File: src/rtl/dmem_arbiter.sv
`default_nettype none
// ============================================================================
// Module   : dmem_arbiter
// Purpose  : Two-requester round-robin arbiter and access sequencer in front
//            of a single-port, byte-addressable, big-endian data memory.
//            Issues byte/half/word accesses; sub-word stores are performed as
//            read-modify-write because the memory always writes 4 bytes.
//            Misaligned or out-of-range accesses are rejected with err and
//            never reach memory.
// Ports    : clk, reset            clock, synchronous active-high reset
//            req/we [1:0]          per-requester request / store enable
//            size [3:0]            per-requester size (00 B, 01 H, 10 W, 11 bad)
//            addr/wdata [63:0]     per-requester address / right-justified data
//            ack [1:0], err, rdata completion pulse, reject flag, load data
//            mem_*                 data_memory address/write/data/read-data
// Revision : 1.0 - initial release
// ============================================================================
module dmem_arbiter #(
  parameter int unsigned MEM_BYTES = 1024
) (
  input  logic        clk,
  input  logic        reset,
  input  logic [1:0]  req,
  input  logic [1:0]  we,
  input  logic [3:0]  size,
  input  logic [63:0] addr,
  input  logic [63:0] wdata,
  output logic [1:0]  ack,
  output logic        err,
  output logic [31:0] rdata,
  output logic [31:0] mem_address,
  output logic        mem_write,
  output logic [31:0] mem_write_data,
  input  logic [31:0] mem_read_data
);

  typedef enum logic [1:0] {
    S_IDLE   = 2'd0,
    S_ACCESS = 2'd1,
    S_MERGE  = 2'd2,
    S_RESP   = 2'd3
  } state_t;

  state_t      state_q, state_d;
  logic        last_grant_q, last_grant_d;
  logic        win_q, win_d;
  logic        we_q, we_d;
  logic        err_q, err_d;
  logic [1:0]  size_q, size_d;
  logic [31:0] addr_q, addr_d;
  logic [31:0] wdata_q, wdata_d;
  logic [31:0] merge_q, merge_d;
  logic [31:0] rdata_q, rdata_d;

  // Winner selection and legality of the winner's access
  logic        w_win;
  logic [1:0]  w_size;
  logic [31:0] w_addr;
  logic [32:0] w_end;
  logic        w_illegal;

  always_comb begin
    // A lone requester wins; on a tie the one that did not win last time wins.
    w_win = 1'b1;
    if (req[0]) w_win = req[1] & ~last_grant_q;
    w_size = w_win ? size[3:2] : size[1:0];
    w_addr = w_win ? addr[63:32] : addr[31:0];
    case (w_size)
      2'b00:   w_end = {1'b0, w_addr} + 33'd1;
      2'b01:   w_end = {1'b0, w_addr} + 33'd2;
      default: w_end = {1'b0, w_addr} + 33'd4;
    endcase
    w_illegal = (w_size == 2'b11)
             || ((w_size == 2'b01) && w_addr[0])
             || ((w_size == 2'b10) && (w_addr[1:0] != 2'b00))
             || (w_end > 33'(MEM_BYTES));
  end

  // Lane extraction (loads) and lane replacement (RMW). Lane 0 is the most
  // significant byte because the memory is big-endian.
  logic [31:0] w_lane_rd;
  logic [31:0] w_merged;

  always_comb begin
    w_lane_rd = mem_read_data;
    w_merged  = merge_q;
    case (size_q)
      2'b00: begin
        case (addr_q[1:0])
          2'd0: begin w_lane_rd = {24'd0, mem_read_data[31:24]}; w_merged[31:24] = wdata_q[7:0]; end
          2'd1: begin w_lane_rd = {24'd0, mem_read_data[23:16]}; w_merged[23:16] = wdata_q[7:0]; end
          2'd2: begin w_lane_rd = {24'd0, mem_read_data[15:8]};  w_merged[15:8]  = wdata_q[7:0]; end
          default: begin w_lane_rd = {24'd0, mem_read_data[7:0]}; w_merged[7:0] = wdata_q[7:0]; end
        endcase
      end
      2'b01: begin
        if (addr_q[1]) begin
          w_lane_rd      = {16'd0, mem_read_data[15:0]};
          w_merged[15:0] = wdata_q[15:0];
        end else begin
          w_lane_rd       = {16'd0, mem_read_data[31:16]};
          w_merged[31:16] = wdata_q[15:0];
        end
      end
      default: begin
        w_lane_rd = mem_read_data;
      end
    endcase
  end

  // Next-state and output logic
  always_comb begin
    state_d        = state_q;
    last_grant_d   = last_grant_q;
    win_d          = win_q;
    we_d           = we_q;
    err_d          = err_q;
    size_d         = size_q;
    addr_d         = addr_q;
    wdata_d        = wdata_q;
    merge_d        = merge_q;
    rdata_d        = rdata_q;
    ack            = 2'b00;
    err            = 1'b0;
    rdata          = 32'd0;
    mem_address    = 32'd0;
    mem_write      = 1'b0;
    mem_write_data = 32'd0;

    case (state_q)
      S_IDLE: begin
        if (req != 2'b00) begin
          win_d   = w_win;
          we_d    = w_win ? we[1] : we[0];
          size_d  = w_size;
          addr_d  = w_addr;
          wdata_d = w_win ? wdata[63:32] : wdata[31:0];
          err_d   = w_illegal;
          rdata_d = 32'd0;
          state_d = w_illegal ? S_RESP : S_ACCESS;
        end
      end
      S_ACCESS: begin
        mem_address = {addr_q[31:2], 2'b00};
        if (!we_q) begin
          rdata_d = w_lane_rd;
          state_d = S_RESP;
        end else if (size_q == 2'b10) begin
          mem_write      = 1'b1;
          mem_write_data = wdata_q;
          state_d        = S_RESP;
        end else begin
          merge_d = mem_read_data;
          state_d = S_MERGE;
        end
      end
      S_MERGE: begin
        mem_address    = {addr_q[31:2], 2'b00};
        mem_write      = 1'b1;
        mem_write_data = w_merged;
        state_d        = S_RESP;
      end
      S_RESP: begin
        ack          = win_q ? 2'b10 : 2'b01;
        err          = err_q;
        rdata        = rdata_q;
        last_grant_d = win_q;
        state_d      = S_IDLE;
      end
      default: begin
        state_d = S_IDLE;
      end
    endcase

    // Reset is synchronous, so the FSM may still sit in ACCESS/MERGE during
    // the reset cycle; block the write so nothing lands on the reset edge.
    if (reset) begin
      mem_write      = 1'b0;
      mem_write_data = 32'd0;
    end
  end

  always_ff @(posedge clk) begin
    if (reset) begin
      state_q      <= S_IDLE;
      last_grant_q <= 1'b1;
      win_q        <= 1'b0;
      we_q         <= 1'b0;
      err_q        <= 1'b0;
      size_q       <= 2'b00;
      addr_q       <= 32'd0;
      wdata_q      <= 32'd0;
      merge_q      <= 32'd0;
      rdata_q      <= 32'd0;
    end else begin
      state_q      <= state_d;
      last_grant_q <= last_grant_d;
      win_q        <= win_d;
      we_q         <= we_d;
      err_q        <= err_d;
      size_q       <= size_d;
      addr_q       <= addr_d;
      wdata_q      <= wdata_d;
      merge_q      <= merge_d;
      rdata_q      <= rdata_d;
    end
  end

endmodule
`default_nettype wire

File: config.mk
export PLATFORM = asap7
export DESIGN_NAME = dmem_arbiter
export DESIGN_NICKNAME = d
export VERILOG_FILES = /design/src/rtl/dmem_arbiter.sv
export SDC_FILE = /design/constraint.sdc
export NUM_CORES = 1
export LEC_CHECK = 0
export BUFFER_PORTS_ARGS = -buffer_cell BUFx2_ASAP7_75t_R
export CAP_MARGIN = 20
export CORE_ASPECT_RATIO = 1.2
export CORE_MARGIN = 1.2
export CORE_UTILIZATION = 23
export CORNER = TC
export DETAILED_ROUTE_END_ITERATION = 7
export PLACE_DENSITY_LB_ADDON = 0.2
export SLEW_MARGIN = 25
export SYNTH_ARGS = -nofsm -noshare
export SYNTH_HDL_FRONTEND = slang
export SYNTH_SLANG_ARGS = --single-unit
File: constraint.sdc
# times in ps, capacitances in fF
create_clock -name clk -period 570 [get_ports clk]
set_input_delay 57 -clock clk [delete_from_list [all_inputs] [get_ports clk]]
set_output_delay 57 -clock clk [all_outputs]
set_load 0.5 [all_outputs]
# == Word-level counts from Yosys, hierarchy flattened ==
# Index checks and enable logic that the tools add are counted.
# totals
reg_bits,136
latchBits,0
ramBits,0
rom_bits,0
input_bits,170
output_inout_bits,100
elab_cells,83
n_memories,0
# op_classes
add_sub_neg,3
n_mul,0
div,0
n_lt_le_gt_ge,1
n_eq_ne,12
shifts,0
mux,37
bitwise,3
n_reduce_logical,17
# ops
operator,count
$mux W32,9
$pmux W32 S2,4
$pmux W33 S2,1
$mux W16,3
$add A32 B1 Y33 const B,1
$add A32 B2 Y33 const B,1
$add A32 B3 Y33 const B,1
$gt A33 B11 Y1 const B,1
$mux W8,4
$pmux W8 S3,1
$eq A2 B2 Y1 const B,6
$mux W2,5
$eq A2 B1 Y1 const B,4
$logic_not A2 Y1,4
$mux W1,8
$pmux W2 S4,1
$reduce_and A3 Y1,2
$reduce_bool A2 Y1,3
$ne A2 B2 Y1 const B,2
$logic_or A1 B1 Y1,3
$reduce_or A3 Y1,1
$logic_and A1 B1 Y1,2
$not A1 Y1,2
$pmux W1 S2,1
3 further kinds,3

# == Logic depth before layout (Yosys ltp) ==
# Gate-level depths: netlist of the first run.
# logic_depth
word_depth,12
mapped_depth,14

# == Worst setup path before layout of the first run ==
# Ideal clock, no wire load.
# synth_timing
kind,reg-to-reg
start,register last_grant_q
end,register state_q[1]
setup_time_ps,6.8
arrival_time_ps,452.6
t_required_ps,563.2
path_slack_ps,110.6
path_stages_with_launch,12
path_buffers,1
period_less_slack_ps,459.4
path_cell_list,DFFHQNx1 -> AND2x4 -> BUFx3 -> OR4x1 -> AOI22x1 -> AND4x1 -> XNOR2x2 -> OR5x1 -> OA31x2 -> OR5x1 -> OA31x2 -> OA211x2
# synth_via
elab_chain_len,12
# synth_lines
element,line,text
from (decl),45,"logic last_grant_q, last_grant_d;"
from (signal assigned),197,last_grant_q <= last_grant_d;
$not A1 Y1 (*),65,if (req[0]) w_win = req[1] & ~last_grant_q;
$and A1 B1 Y1 (*),65,
$mux W1 (*),65,
branches (longest 5 deep; another with $add A32 B3 Y33),-,
$logic_or A1 B1 Y1 (*),76,|| (w_end > 33'(MEM_BYTES));
$mux W2 (*),140,state_d = w_illegal ? S_RESP : S_ACCESS;
$mux W2 (*),132,if (req != 2'b00) begin
$pmux W2 S4 (*),130,case (state_q)
to (signal assigned),196,state_q <= state_d;
to (decl),44,"state_t state_q, state_d;"
# Every way passes the cells marked *. The select of a mux whose other input is x is not followed.
# A chain may end at the register's enable or synchronous reset.

# == Worst setup path in the final report of the first run ==
# Same ends and word-level chain as after synthesis.

==> metrics, run 1 <==
post-synthesis sequential area ratio=between 20% and 30%; M4 routed WL=around 490 um; nets=between 1500 and 2000; Final Hold Fails=0; R2R setup slack=39 ps; detailed-route wire length=~6 mm; postcts setup bufs=0; FFs w/ async S/R, synth=0%; drt drc=0; RSZ-0062 raised after global routing=false; Std-Cell Rows=108; most frequent cells after synthesis=141 x NAND2x1, 136 x DFFHQNx1, 121 x OA211x2; Hold Buf Count CTS=0; crit path capture type=register; max-cap violation count=0; Avg WL per Cell=roughly 3.3 um; first-pass GRT wire length=8.54 mm; final slew viol count=0; sequential standard cell area=just under 40 um^2; top post-synthesis cells by area=DFFHQNx1 24%, OA211x2 8.6%, NAND2x1 7.5%; highest metal used=M5; multi-input logic area=between 100 and 150 um^2; reg2reg path depth=10; clock latency on the worst-skew pair=approximately 84 ps; hold_ws=approximately 7 ps; Req. time, crit path=between 600 and 700 ps; M3 wire length=~2.9 mm; Layout fillers=between 3000 and 4000; GPL Wtd Cong=approximately 0.60; TritonCTS buffer count=17; Chip Height=31.7 um; Root Driver=BUFx8; Detailed Place HPWL=between 4 and 5 mm; critical path class=reg2reg; Pleak=about 170 nW; worst reg2reg path endpoint=state_q[1]; 1st-iter DRT viols=446; H-tree level count=4; Setup TNS=0 ps; Starting Density=23.2%; #FFs+latches synth=roughly 140; Vias/cell=8.22; WL M2=2.38 mm; die area=around 850 um^2; final setup vio count=0; outcome=complete, no violations; Antenna Violating Nets Remaining=0; HP Start=reset; Max FO, Critical Path=42; placed insts=around 1800; clock sinks=136; Slew @ Worst Pin=approximately 200 ps; Antenna Cells=0; most frequent cell after synthesis=NAND2x1; Yosys top cell by area=DFFHQNx1; top cell type's share of synthesized area=between 20% and 30%; drt pass-1 iters=4; Post-CTS Resized=0; Syn Area/Cell=between 0.1 and 0.15 um^2; cell count of the worst hold path=2; Final Non-Filler Cells=1813; all-layer global routing usage=slightly above 8%; Clock Path Buffers=2; largest net degree at the start of global routing=between 100 and 150; clock skew=8.80 ps; Slew Limit Headroom=between 30% and 40%; Max VDD drop=1.95 mV; Port Buffers=roughly 270; Worst-path clk slew=approximately 18 ps; R2R Path Start=last_grant_q; startpoint types=register; Ports=270; Achievable Freq=1.88 GHz; Post-Syn Instances=between 1000 and 1500; worst min-delay path class=in2reg; proportion of layout cells with a drive suffix above 1=between 40% and 50%; detailed-route via count=between 10000 and 15000; Congestion Overflow GR=0; minimum clock period=531 ps; number of global-route vias before repair=13218; Synth Flop Type=DFFHQNx1; Worst Hold Endpoint=win_q; Syn-to-layout area delta=17.3%; Die X=26.8 um; synthesis warning total=1; core footprint=about 710 um^2; Post-Syn Area=~160 um^2; Netlist cell types=44; CP arrival=roughly 600 ps; Final period util=between 90% and 100%; pwr dens=between 5000 and 6000 mW/mm^2; CTS tree=built
## placed cells by master, fill, tap and decap left out, types with 3 or more instances in the layout
master        instances
OA21x2               60
INVx1                43
OA31x2                5
CKINVDCx5p33          3
AND3x1              115
AOI22x1              10
AO221x1              12
INVx6                 4
OR2x2                15
OA22x2               16
AO22x2                3
AND4x1               46
OAI22x1              35
AND5x1               11
AO21x1              117
AO22x1                8
XNOR2x2              21
OR5x1                22
AOI21x1              19
BUFx6f                4
NOR2x1               78
NAND2x1             141
OR3x1                26
OR4x1                20
OA211x2             121
DFFHQNx1            136
NOR3x1                3
XOR2x2               12
OA222x2               5
BUFx16f              18
NAND3x1               8
BUFx2               267
AO222x2               9
BUFx3                19
AND2x2              104
AO32x1               12
OAI21x1              23
## logic make-up after synthesis
logic type | share of synthesized area (%)
buf+inv | 6.83
xor+xnor | 3.31
other cells | 0.0265
flops | 24.0
compound gates | 32.8
simple gates | 33.0
## worst max path at each step
stage	endpoint	slack, ps	depth (start not counted)	startpoint
final	state_q[1]	39	10	last_grant_q
after global routing	state_q[1]	27	10	last_grant_q
after CTS	state_q[1]	41	10	last_grant_q
after detailed placement	state_q[1]	41	11	req[1]
after global placement	state_q[1]	42	11	req[1]
after floorplan	state_q[1]	111	11	last_grant_q
## flip-flops by register name, indices dropped and copies added, names as in the netlist
signal        flops
last_grant_q      1
we_q              1
size_q            2
err_q             1
addr_q           32
wdata_q          32
win_q             1
rdata_q          32
state_q           2
merge_q          32
## power by group
group / internal, W / switching, W
clock network: 0.000235 / 0.000163
logic: 0.000148 / 0.000166
registers: 0.000320 / 0.0000264
## worst max-delay path, stage by stage, from the launching register on
cell and delay (ps):
DFFHQNx1 65, AND2x4 54, OR5x1 68, AO22x1 58, OR4x1 56, XNOR2x1 25, OR5x1 42, OA31x2 26
OR5x1 56, OA31x2 29, OA211x2 31
## routing by layer
layer / vias to the layer above / track usage [%]
M1: 5548 / -
M2: 8248 / 18.5
M3: 920 / 16.3
M4: 182 / 2.70
M5: 0 / 2.62
M6: 0 / 0
M7: - / 0
## per-stage QoR
stage / worst slack [ps] / utilization, % / power [W] / area, um^2
after floorplan: 111 / - / 0.000594 / 165
after global placement: 42.2 / 25.9 / 0.000668 / 184
after detailed placement: 40.9 / 25.9 / 0.000668 / 184
after CTS: 40.9 / 27.1 / 0.00106 / 193
after global routing: 26.9 / 27.2 / 0.00109 / 193
final: 38.5 / 27.2 / 0.00106 / 193
## area by class of cell
class	instances	area share, %
Multi-Input combinational cell	1088	58.9
Sequential cell	136	20.5
Timing Repair Buffer	294	11.8
Tap cell	216	3.26
Clock buffer	19	3.03
Clock inverter	13	1.41
Inverter	45	1.06
Tie cell	2	0.0452
(Power assumes the default switching activity.)
==> run 2, diff against run 1 <==
--- a/config.mk
+++ b/config.mk
@@ -5,6 +5,7 @@
 export SDC_FILE = /design/constraint.sdc
 export NUM_CORES = 1
 export LEC_CHECK = 0
+export ABC_AREA = 1
 export BUFFER_PORTS_ARGS = -buffer_cell BUFx2_ASAP7_75t_R
 export CAP_MARGIN = 20
 export CORE_ASPECT_RATIO = 1.2
==> run 2 against run 1 <==
  * Via count is 7.7% higher
  * Combinational power is 33% higher
  * Clock-buffer cell count is 4 higher
  * Register-to-register slack better by 11 ps
  * Utilization is 0.15 points lower
  * Global-route usage hardly changed
  * Clock power is 9.5% higher
  * Non-clock buffer count is 27 higher
  * Fmax is 2.1% higher
  * Sequential share of layout area is 2.9 points lower
==> metrics, run 2 <==
outcome=complete, no violations; most frequent cells after synthesis=190 x NAND2x1, 182 x INVx1, 160 x AO21x1; pwr dens=5310 mW/mm^2 (-3.1%); drt drc=0 (unchanged); Worst-path clk slew=14 ps (-4 ps); Std-Cell Rows=117 (+8.3%); drt pass-1 iters=4 (unchanged); Req. time, crit path=632 ps (-9 ps); Achievable Freq=1.92 GHz (+2.1%); nets=2098 (+20%); Final Non-Filler Cells=2234 (+23%); minimum clock period=521 ps (-10.8 ps); Slew @ Worst Pin=198 ps (-6.12 ps); Layout fillers=3989 (+21%); CTS tree=built; Clock Path Buffers=2 (unchanged); Worst Hold Endpoint=merge_q[9]; commonest non-fill, non-tap cell in the layout=BUFx2; GPL Wtd Cong=0.612 (+1.7%); commonest cells after routing, fill and taps aside=269 x BUFx2, 190 x NAND2x1, 180 x INVx1; final slew viol count=0 (unchanged); Die X=28.9 um (+7.5%); Max FO, Critical Path=35 (-17%); Netlist cell types=39 (-11%); Slew Limit Headroom=38.1% (+1.9 points); post-synthesis sequential area ratio=20.5% (-3.5 points); worst min-delay path class=in2reg; Final period util=91.4% (-1.9 points); postcts setup bufs=0 (unchanged); H-tree level count=4 (unchanged); clock sinks=136 (unchanged); clock latency on the worst-skew pair=86 ps (about the same); slowest CP cell=DFFHQNx1; detailed-route wire length=6.88 mm (+15%); max-cap violation count=0 (unchanged); all-layer global routing usage=8.27% (+0.033 points); worst reg2reg path endpoint=err_q; Vias/cell=7.18 (-13%); RSZ-0062 raised after global routing=false; Ports=270 (unchanged); Post-Syn Instances=1690 (+21%); detailed-route via count=16038 (+7.7%); crit path capture type=register; die area=986 um^2 (+16%); placed insts=2197 (+23%); Pleak=190 nW (+12%); Antenna Violating Nets Remaining=0 (unchanged); WP buf/inv=2 (+2); Syn Area/Cell=0.114 um^2 (-3.5%); reg2reg path depth=18 (+8); Max VDD drop=3.22 mV (+65%); Synth Flop Type=DFFHQNx1; Crit path largest cell delay=67 ps (about the same); Chip Height=34.2 um (+7.6%); hold_ws=9.31 ps (+2.45 ps); Avg WL per Cell=3.08 um (-6.6%); Final Core Density=27.1% (-0.15 points); 1st-iter DRT viols=340 (-24%); Syn-to-layout area delta=16.9%; top cell type's share of synthesized area=20.5% (-3.5 points); top post-synthesis cells by area=DFFHQNx1 21%, NAND2x1 8.6%, NAND3x1 7.4%; TritonCTS buffer count=17 (unchanged); startpoint types=register; crit-path cells=NAND2x2 -> BUFx6f -> NAND3x1 -> NAND2x2 -> NOR2x2 -> NAND2x2 -> NOR2x2 -> NAND2x2 -> INVx4 -> NAND3x2 -> NOR2x1 -> OAI21x1 -> NOR2x1 -> NAND2x1 -> NOR2x1 -> NAND2x1 -> NOR2x1 -> AOI21x1; Worst path top cell family by delay=simple AND/OR/NAND/NOR gates; Setup TNS=0 ps (unchanged); Post-Syn Area=193 um^2 (+17%); number of global-route vias before repair=14814 (+12%); final setup vio count=0 (unchanged); critical path class=reg2reg; Pwr Total=0.00120 W (+13%); Final Hold Fails=0 (unchanged); Detailed Place HPWL=5.58 mm (+19%); #FFs+latches synth=136 (unchanged); Yosys top cell by area=DFFHQNx1; proportion of layout cells with a drive suffix above 1=38.4% (-5.8 points); Root Driver=BUFx8; core footprint=834 um^2 (+17%); Port Buffers=267 (unchanged); most frequent cell after synthesis=NAND2x1; R2R Path Start=last_grant_q; clock skew=9.92 ps (+1.12 ps); sequential standard cell area=39.7 um^2 (unchanged); Starting Density=23.2% (-0.055 points); HP Start=mem_read_data[9]; CP arrival=583 ps (-20 ps); Congestion Overflow GR=0 (unchanged); first-pass GRT wire length=9.71 mm (+14%); Antenna Cells=0 (unchanged); synthesis warning total=1 (unchanged); R2R setup slack=49 ps (+11 ps); multi-input logic area=135 um^2 (+19%); largest net degree at the start of global routing=69 (-48%); FFs w/ async S/R, synth=0% (unchanged); cell count of the worst hold path=2 (unchanged)
run 2: changes by cell type in the layout (fill, tap and decap cells not counted), moves of 63 or more:
cell | previous run | this run
OA21x2 | 60 | 125
NAND2x2 | 0 | 63
NOR2x1 | 78 | 154
INVx1 | 43 | 180
NAND3x1 | 8 | 89
OA211x2 | 121 | 49
run 2: timing repair:
item,in CTS,in global routing
hold endpoints to repair,3,0
gates resized for setup,0,0
hold buffers,3,0
run 2: cell families (layout without fill, tap and decap cells):
family                 after synthesis  count (layout)  synth area share, %
AO/OA/AOI/OAI                      530             530                 29.2
XOR/XNOR                            17              17                 1.43
buffers and inverters              292             542                 9.42
flip-flops                         136             136                 20.5
other                                1               2               0.0226
AND/OR/NAND/NOR                    714             714                 39.4
run 2: per-layer routing:
metal  up-vias  wire [um]  track usage (%)
M4         129        625             2.88
M3         888       3350             17.0
M7           -          0                0
M2        8918       2700             18.3
M5           0        205             1.95
M1        6103          -                -
M6           0          0                0
run 2: area by class of cell:
cell class | count | share of cell area, %
tie | 2 | 0.0387
timing repair buffer | 321 | 11.1
inverter | 189 | 3.75
sequential | 136 | 17.6
tap | 293 | 3.78
multi-input combinational | 1261 | 59.9
clock buffer | 23 | 3.16
clock inverter | 9 | 0.645
run 2: metrics by stage:
stage	area (um^2)	setup WS (ps)
6_report	226	49.3
5_1_grt	226	32.5
4_1_cts	225	51.1
3_5_place_dp	217	49.3
3_3_place_gp	216	51.7
2_1_floorplan	193	140
run 2: worst reg2reg max path, stage delays in order, from the launching register on:
cell      delay, ps
DFFHQNx1         67
NAND2x2          37
BUFx6f           48
NAND3x1          48
NAND2x2          36
NOR2x2           26
NAND2x2          26
NOR2x2           26
NAND2x2          28
INVx4            18
NAND3x2          22
NOR2x1           15
OAI21x1          16
NOR2x1           13
NAND2x1          16
NOR2x1           13
NAND2x1          13
NOR2x1           19
AOI21x1          14
run 2: power by group:
group          internal (W)  switching [W]
logic              0.000171       0.000246
registers          0.000329      0.0000169
clock network      0.000280       0.000156
run 2: how the worst max path moves through the flow:
stage	cells after the start	to	from	slack, ps
after floorplan	17	state_q[1]	last_grant_q	140
after global placement	19	err_q	req[1]	52
after detailed placement	19	err_q	req[1]	49
after CTS	18	err_q	last_grant_q	51
after global routing	16	err_q	last_grant_q	32
final	18	err_q	last_grant_q	49
==> run 3, diff against run 2 <==
--- a/config.mk
+++ b/config.mk
@@ -14,6 +14,7 @@
 export CORNER = TC
 export DETAILED_ROUTE_END_ITERATION = 7
 export PLACE_DENSITY_LB_ADDON = 0.2
+export RECOVER_POWER = 100
 export SLEW_MARGIN = 25
 export SYNTH_ARGS = -nofsm -noshare
 export SYNTH_HDL_FRONTEND = slang
==> run 3 against run 2 <==
  * The run now ends with max-capacitance violations, max-slew violations unresolved
  * Critical path type unchanged
  * Critical endpoint unchanged
  * Sequential cell count unchanged
  * Clock-buffer cell count stayed put
  * Clock power about the same
  * Fmax hardly changed
  * Global-route usage unchanged
  * Clock skew hardly changed
  * Highest routed layer unchanged
  * Largest cell class unchanged
  * Non-clock buffer count unchanged
  * Die area unchanged
==> metrics, run 3 (synthesis gave the netlist of run 2 again) <==
startpoint types=register; worst min-delay path class=in2reg; largest net degree at the start of global routing=69 (unchanged); TritonCTS buffer count=17 (unchanged); M3 wire length=3.35 mm (unchanged); M4 routed WL=624 um (-0.16%); 1st-iter DRT viols=339 (-0.29%); Avg WL per Cell=3.08 um (about the same); H-tree level count=4 (unchanged); crit-path cells=NAND2x2 -> BUFx6f -> NAND3x1 -> NAND2x2 -> NOR2x2 -> NAND2x2 -> NOR2x2 -> NAND2x2 -> INVx4 -> NAND3x2 -> NOR2x1 -> OAI21x1 -> NOR2x1 -> NAND2x1 -> NOR2x1 -> NAND2x1 -> NOR2x1 -> AOI21x1; Worst-path clk slew=14 ps (about the same); failing checks=max-capacitance violations, max-slew violations; minimum clock period=521 ps (+0.297 ps); Antenna Cells=0 (unchanged); crit path capture type=register; Clock Path Buffers=2 (unchanged); Setup TNS=0 ps (unchanged); reg2reg path depth=18 (unchanged); first-pass GRT wire length=9.71 mm (unchanged); clock sinks=136 (unchanged); critical path class=reg2reg; Root Driver=BUFx8; cell count of the worst hold path=2 (unchanged); clock latency on the worst-skew pair=86 ps (about the same); Chip Height=34.2 um (unchanged); Port Buffers=267 (unchanged); Post-CTS Resized=0 (unchanged); Antenna Violating Nets Remaining=0 (unchanged); slowest CP cell=DFFHQNx1; detailed-route wire length=6.88 mm (about the same); detailed-route via count=16033 (-0.031%); die area=986 um^2 (unchanged); all-layer global routing usage=8.27% (unchanged); pwr dens=5310 mW/mm^2 (+0.11%); drt drc=0 (unchanged); Achievable Freq=1.92 GHz (about the same); CTS tree=built; Detailed Place HPWL=5.58 mm (unchanged); Pleak=189 nW (-0.32%); Starting Density=23.2% (unchanged); core footprint=834 um^2 (unchanged); final setup vio count=0 (unchanged); RSZ-0062 raised after global routing=false; WL M2=2.70 mm (about the same); GPL Wtd Cong=0.612 (unchanged); Crit path largest cell delay=67 ps (about the same); Max FO, Critical Path=35 (unchanged); Layout fillers=3994 (+0.13%); Ports=270 (unchanged); max-cap violation count=1 (+1); Slew Limit Headroom=-55.7% (-94 points); nets=2098 (unchanged); Final period util=91.4% (about the same); Std-Cell Rows=117 (unchanged); Final Hold Fails=0 (unchanged); number of global-route vias before repair=14814 (unchanged); Max VDD drop=3.22 mV (about the same); proportion of layout cells with a drive suffix above 1=38.3% (-0.052 points); Die X=28.9 um (unchanged); Syn-to-layout area delta=16.8% (about the same); Final Core Density=27.1% (about the same); Req. time, crit path=632 ps (about the same); outcome=complete, but fails checks; CP arrival=583 ps (about the same); Vias/cell=7.18 (about the same); commonest cells after routing, fill and taps aside=274 x BUFx2, 190 x NAND2x1, 181 x INVx1; hold_ws=9.29 ps (-0.0256 ps); Slew @ Worst Pin=498 ps (+300 ps); postcts setup bufs=0 (unchanged); clock skew=9.92 ps (-0.00295 ps); drt pass-1 iters=4 (unchanged); final slew viol count=54 (+54); commonest non-fill, non-tap cell in the layout=BUFx2; Congestion Overflow GR=0 (unchanged)
==> run 3: per-stage QoR <==
| stage | std cells | setup slack [ps] | area, um^2 | power (W) |
|---|---|---|---|---|
| detailed placement | 2197 | 49.3 | 217 | 0.000771 |
| floorplan | 1691 | 140 | 193 | 0.000680 |
| global placement | 2195 | 51.7 | 216 | 0.000770 |
| global route | 2234 | 29.8 | 226 | 0.00124 |
| finish | 2234 | 49.0 | 226 | 0.00120 |
| CTS | 2232 | 51.1 | 225 | 0.00121 |
==> run 3: worst paths after layout <==
path,startpoint,end,slack (ps)
hold / removal,mem_read_data[9],merge_q[9],9
setup reg to reg,last_grant_q,err_q,49
hold reg to reg,rdata_q[8],rdata_q[8],62
setup / recovery,last_grant_q,err_q,49
==> run 3: area by class of cell <==
type | count | area [um^2] | share of cell area [%]
inverters | 189 | 8.44 | 3.74
multi-input cells | 1261 | 135 | 60.0
well taps | 293 | 8.54 | 3.79
clock inverters | 9 | 1.46 | 0.646
repair buffers | 321 | 25.0 | 11.1
tie cells | 2 | 0.0875 | 0.0388
clock buffers | 23 | 7.14 | 3.17
flip-flops and latches | 136 | 39.7 | 17.6
==> run 3: report_power, final <==
part,internal [W],switching [W]
combinational,0.000171,0.000246
clock,0.000280,0.000156
sequential,0.000329,0.0000169
total,0.000780,0.000419
==> run 3: per-layer routing <==
layer	vias up	track usage (%)	part of all wire [%]
M5	0	1.95	3.0
M7	-	0	0
M6	0	0	0
M1	6103	-	-
M3	886	17.0	49
M2	8915	18.3	39
M4	129	2.88	9.1
==> run 3: critical path, delay by kind of cell, from the launching register on <==
kind | cells | cell delay, ps
AOI/OAI and AO/OA | 2 | 30
DFF | 1 | 67
buffers and inverters | 2 | 59
and+or+nand+nor | 14 | 310
==> run 3: what timing repair did <==
| action | in CTS | in global routing |
|---|---|---|
| hold endpoints to repair | 3 | 0 |
| endpoints found under the setup margin | 0 | 0 |
| hold buffers | 3 | 0 |
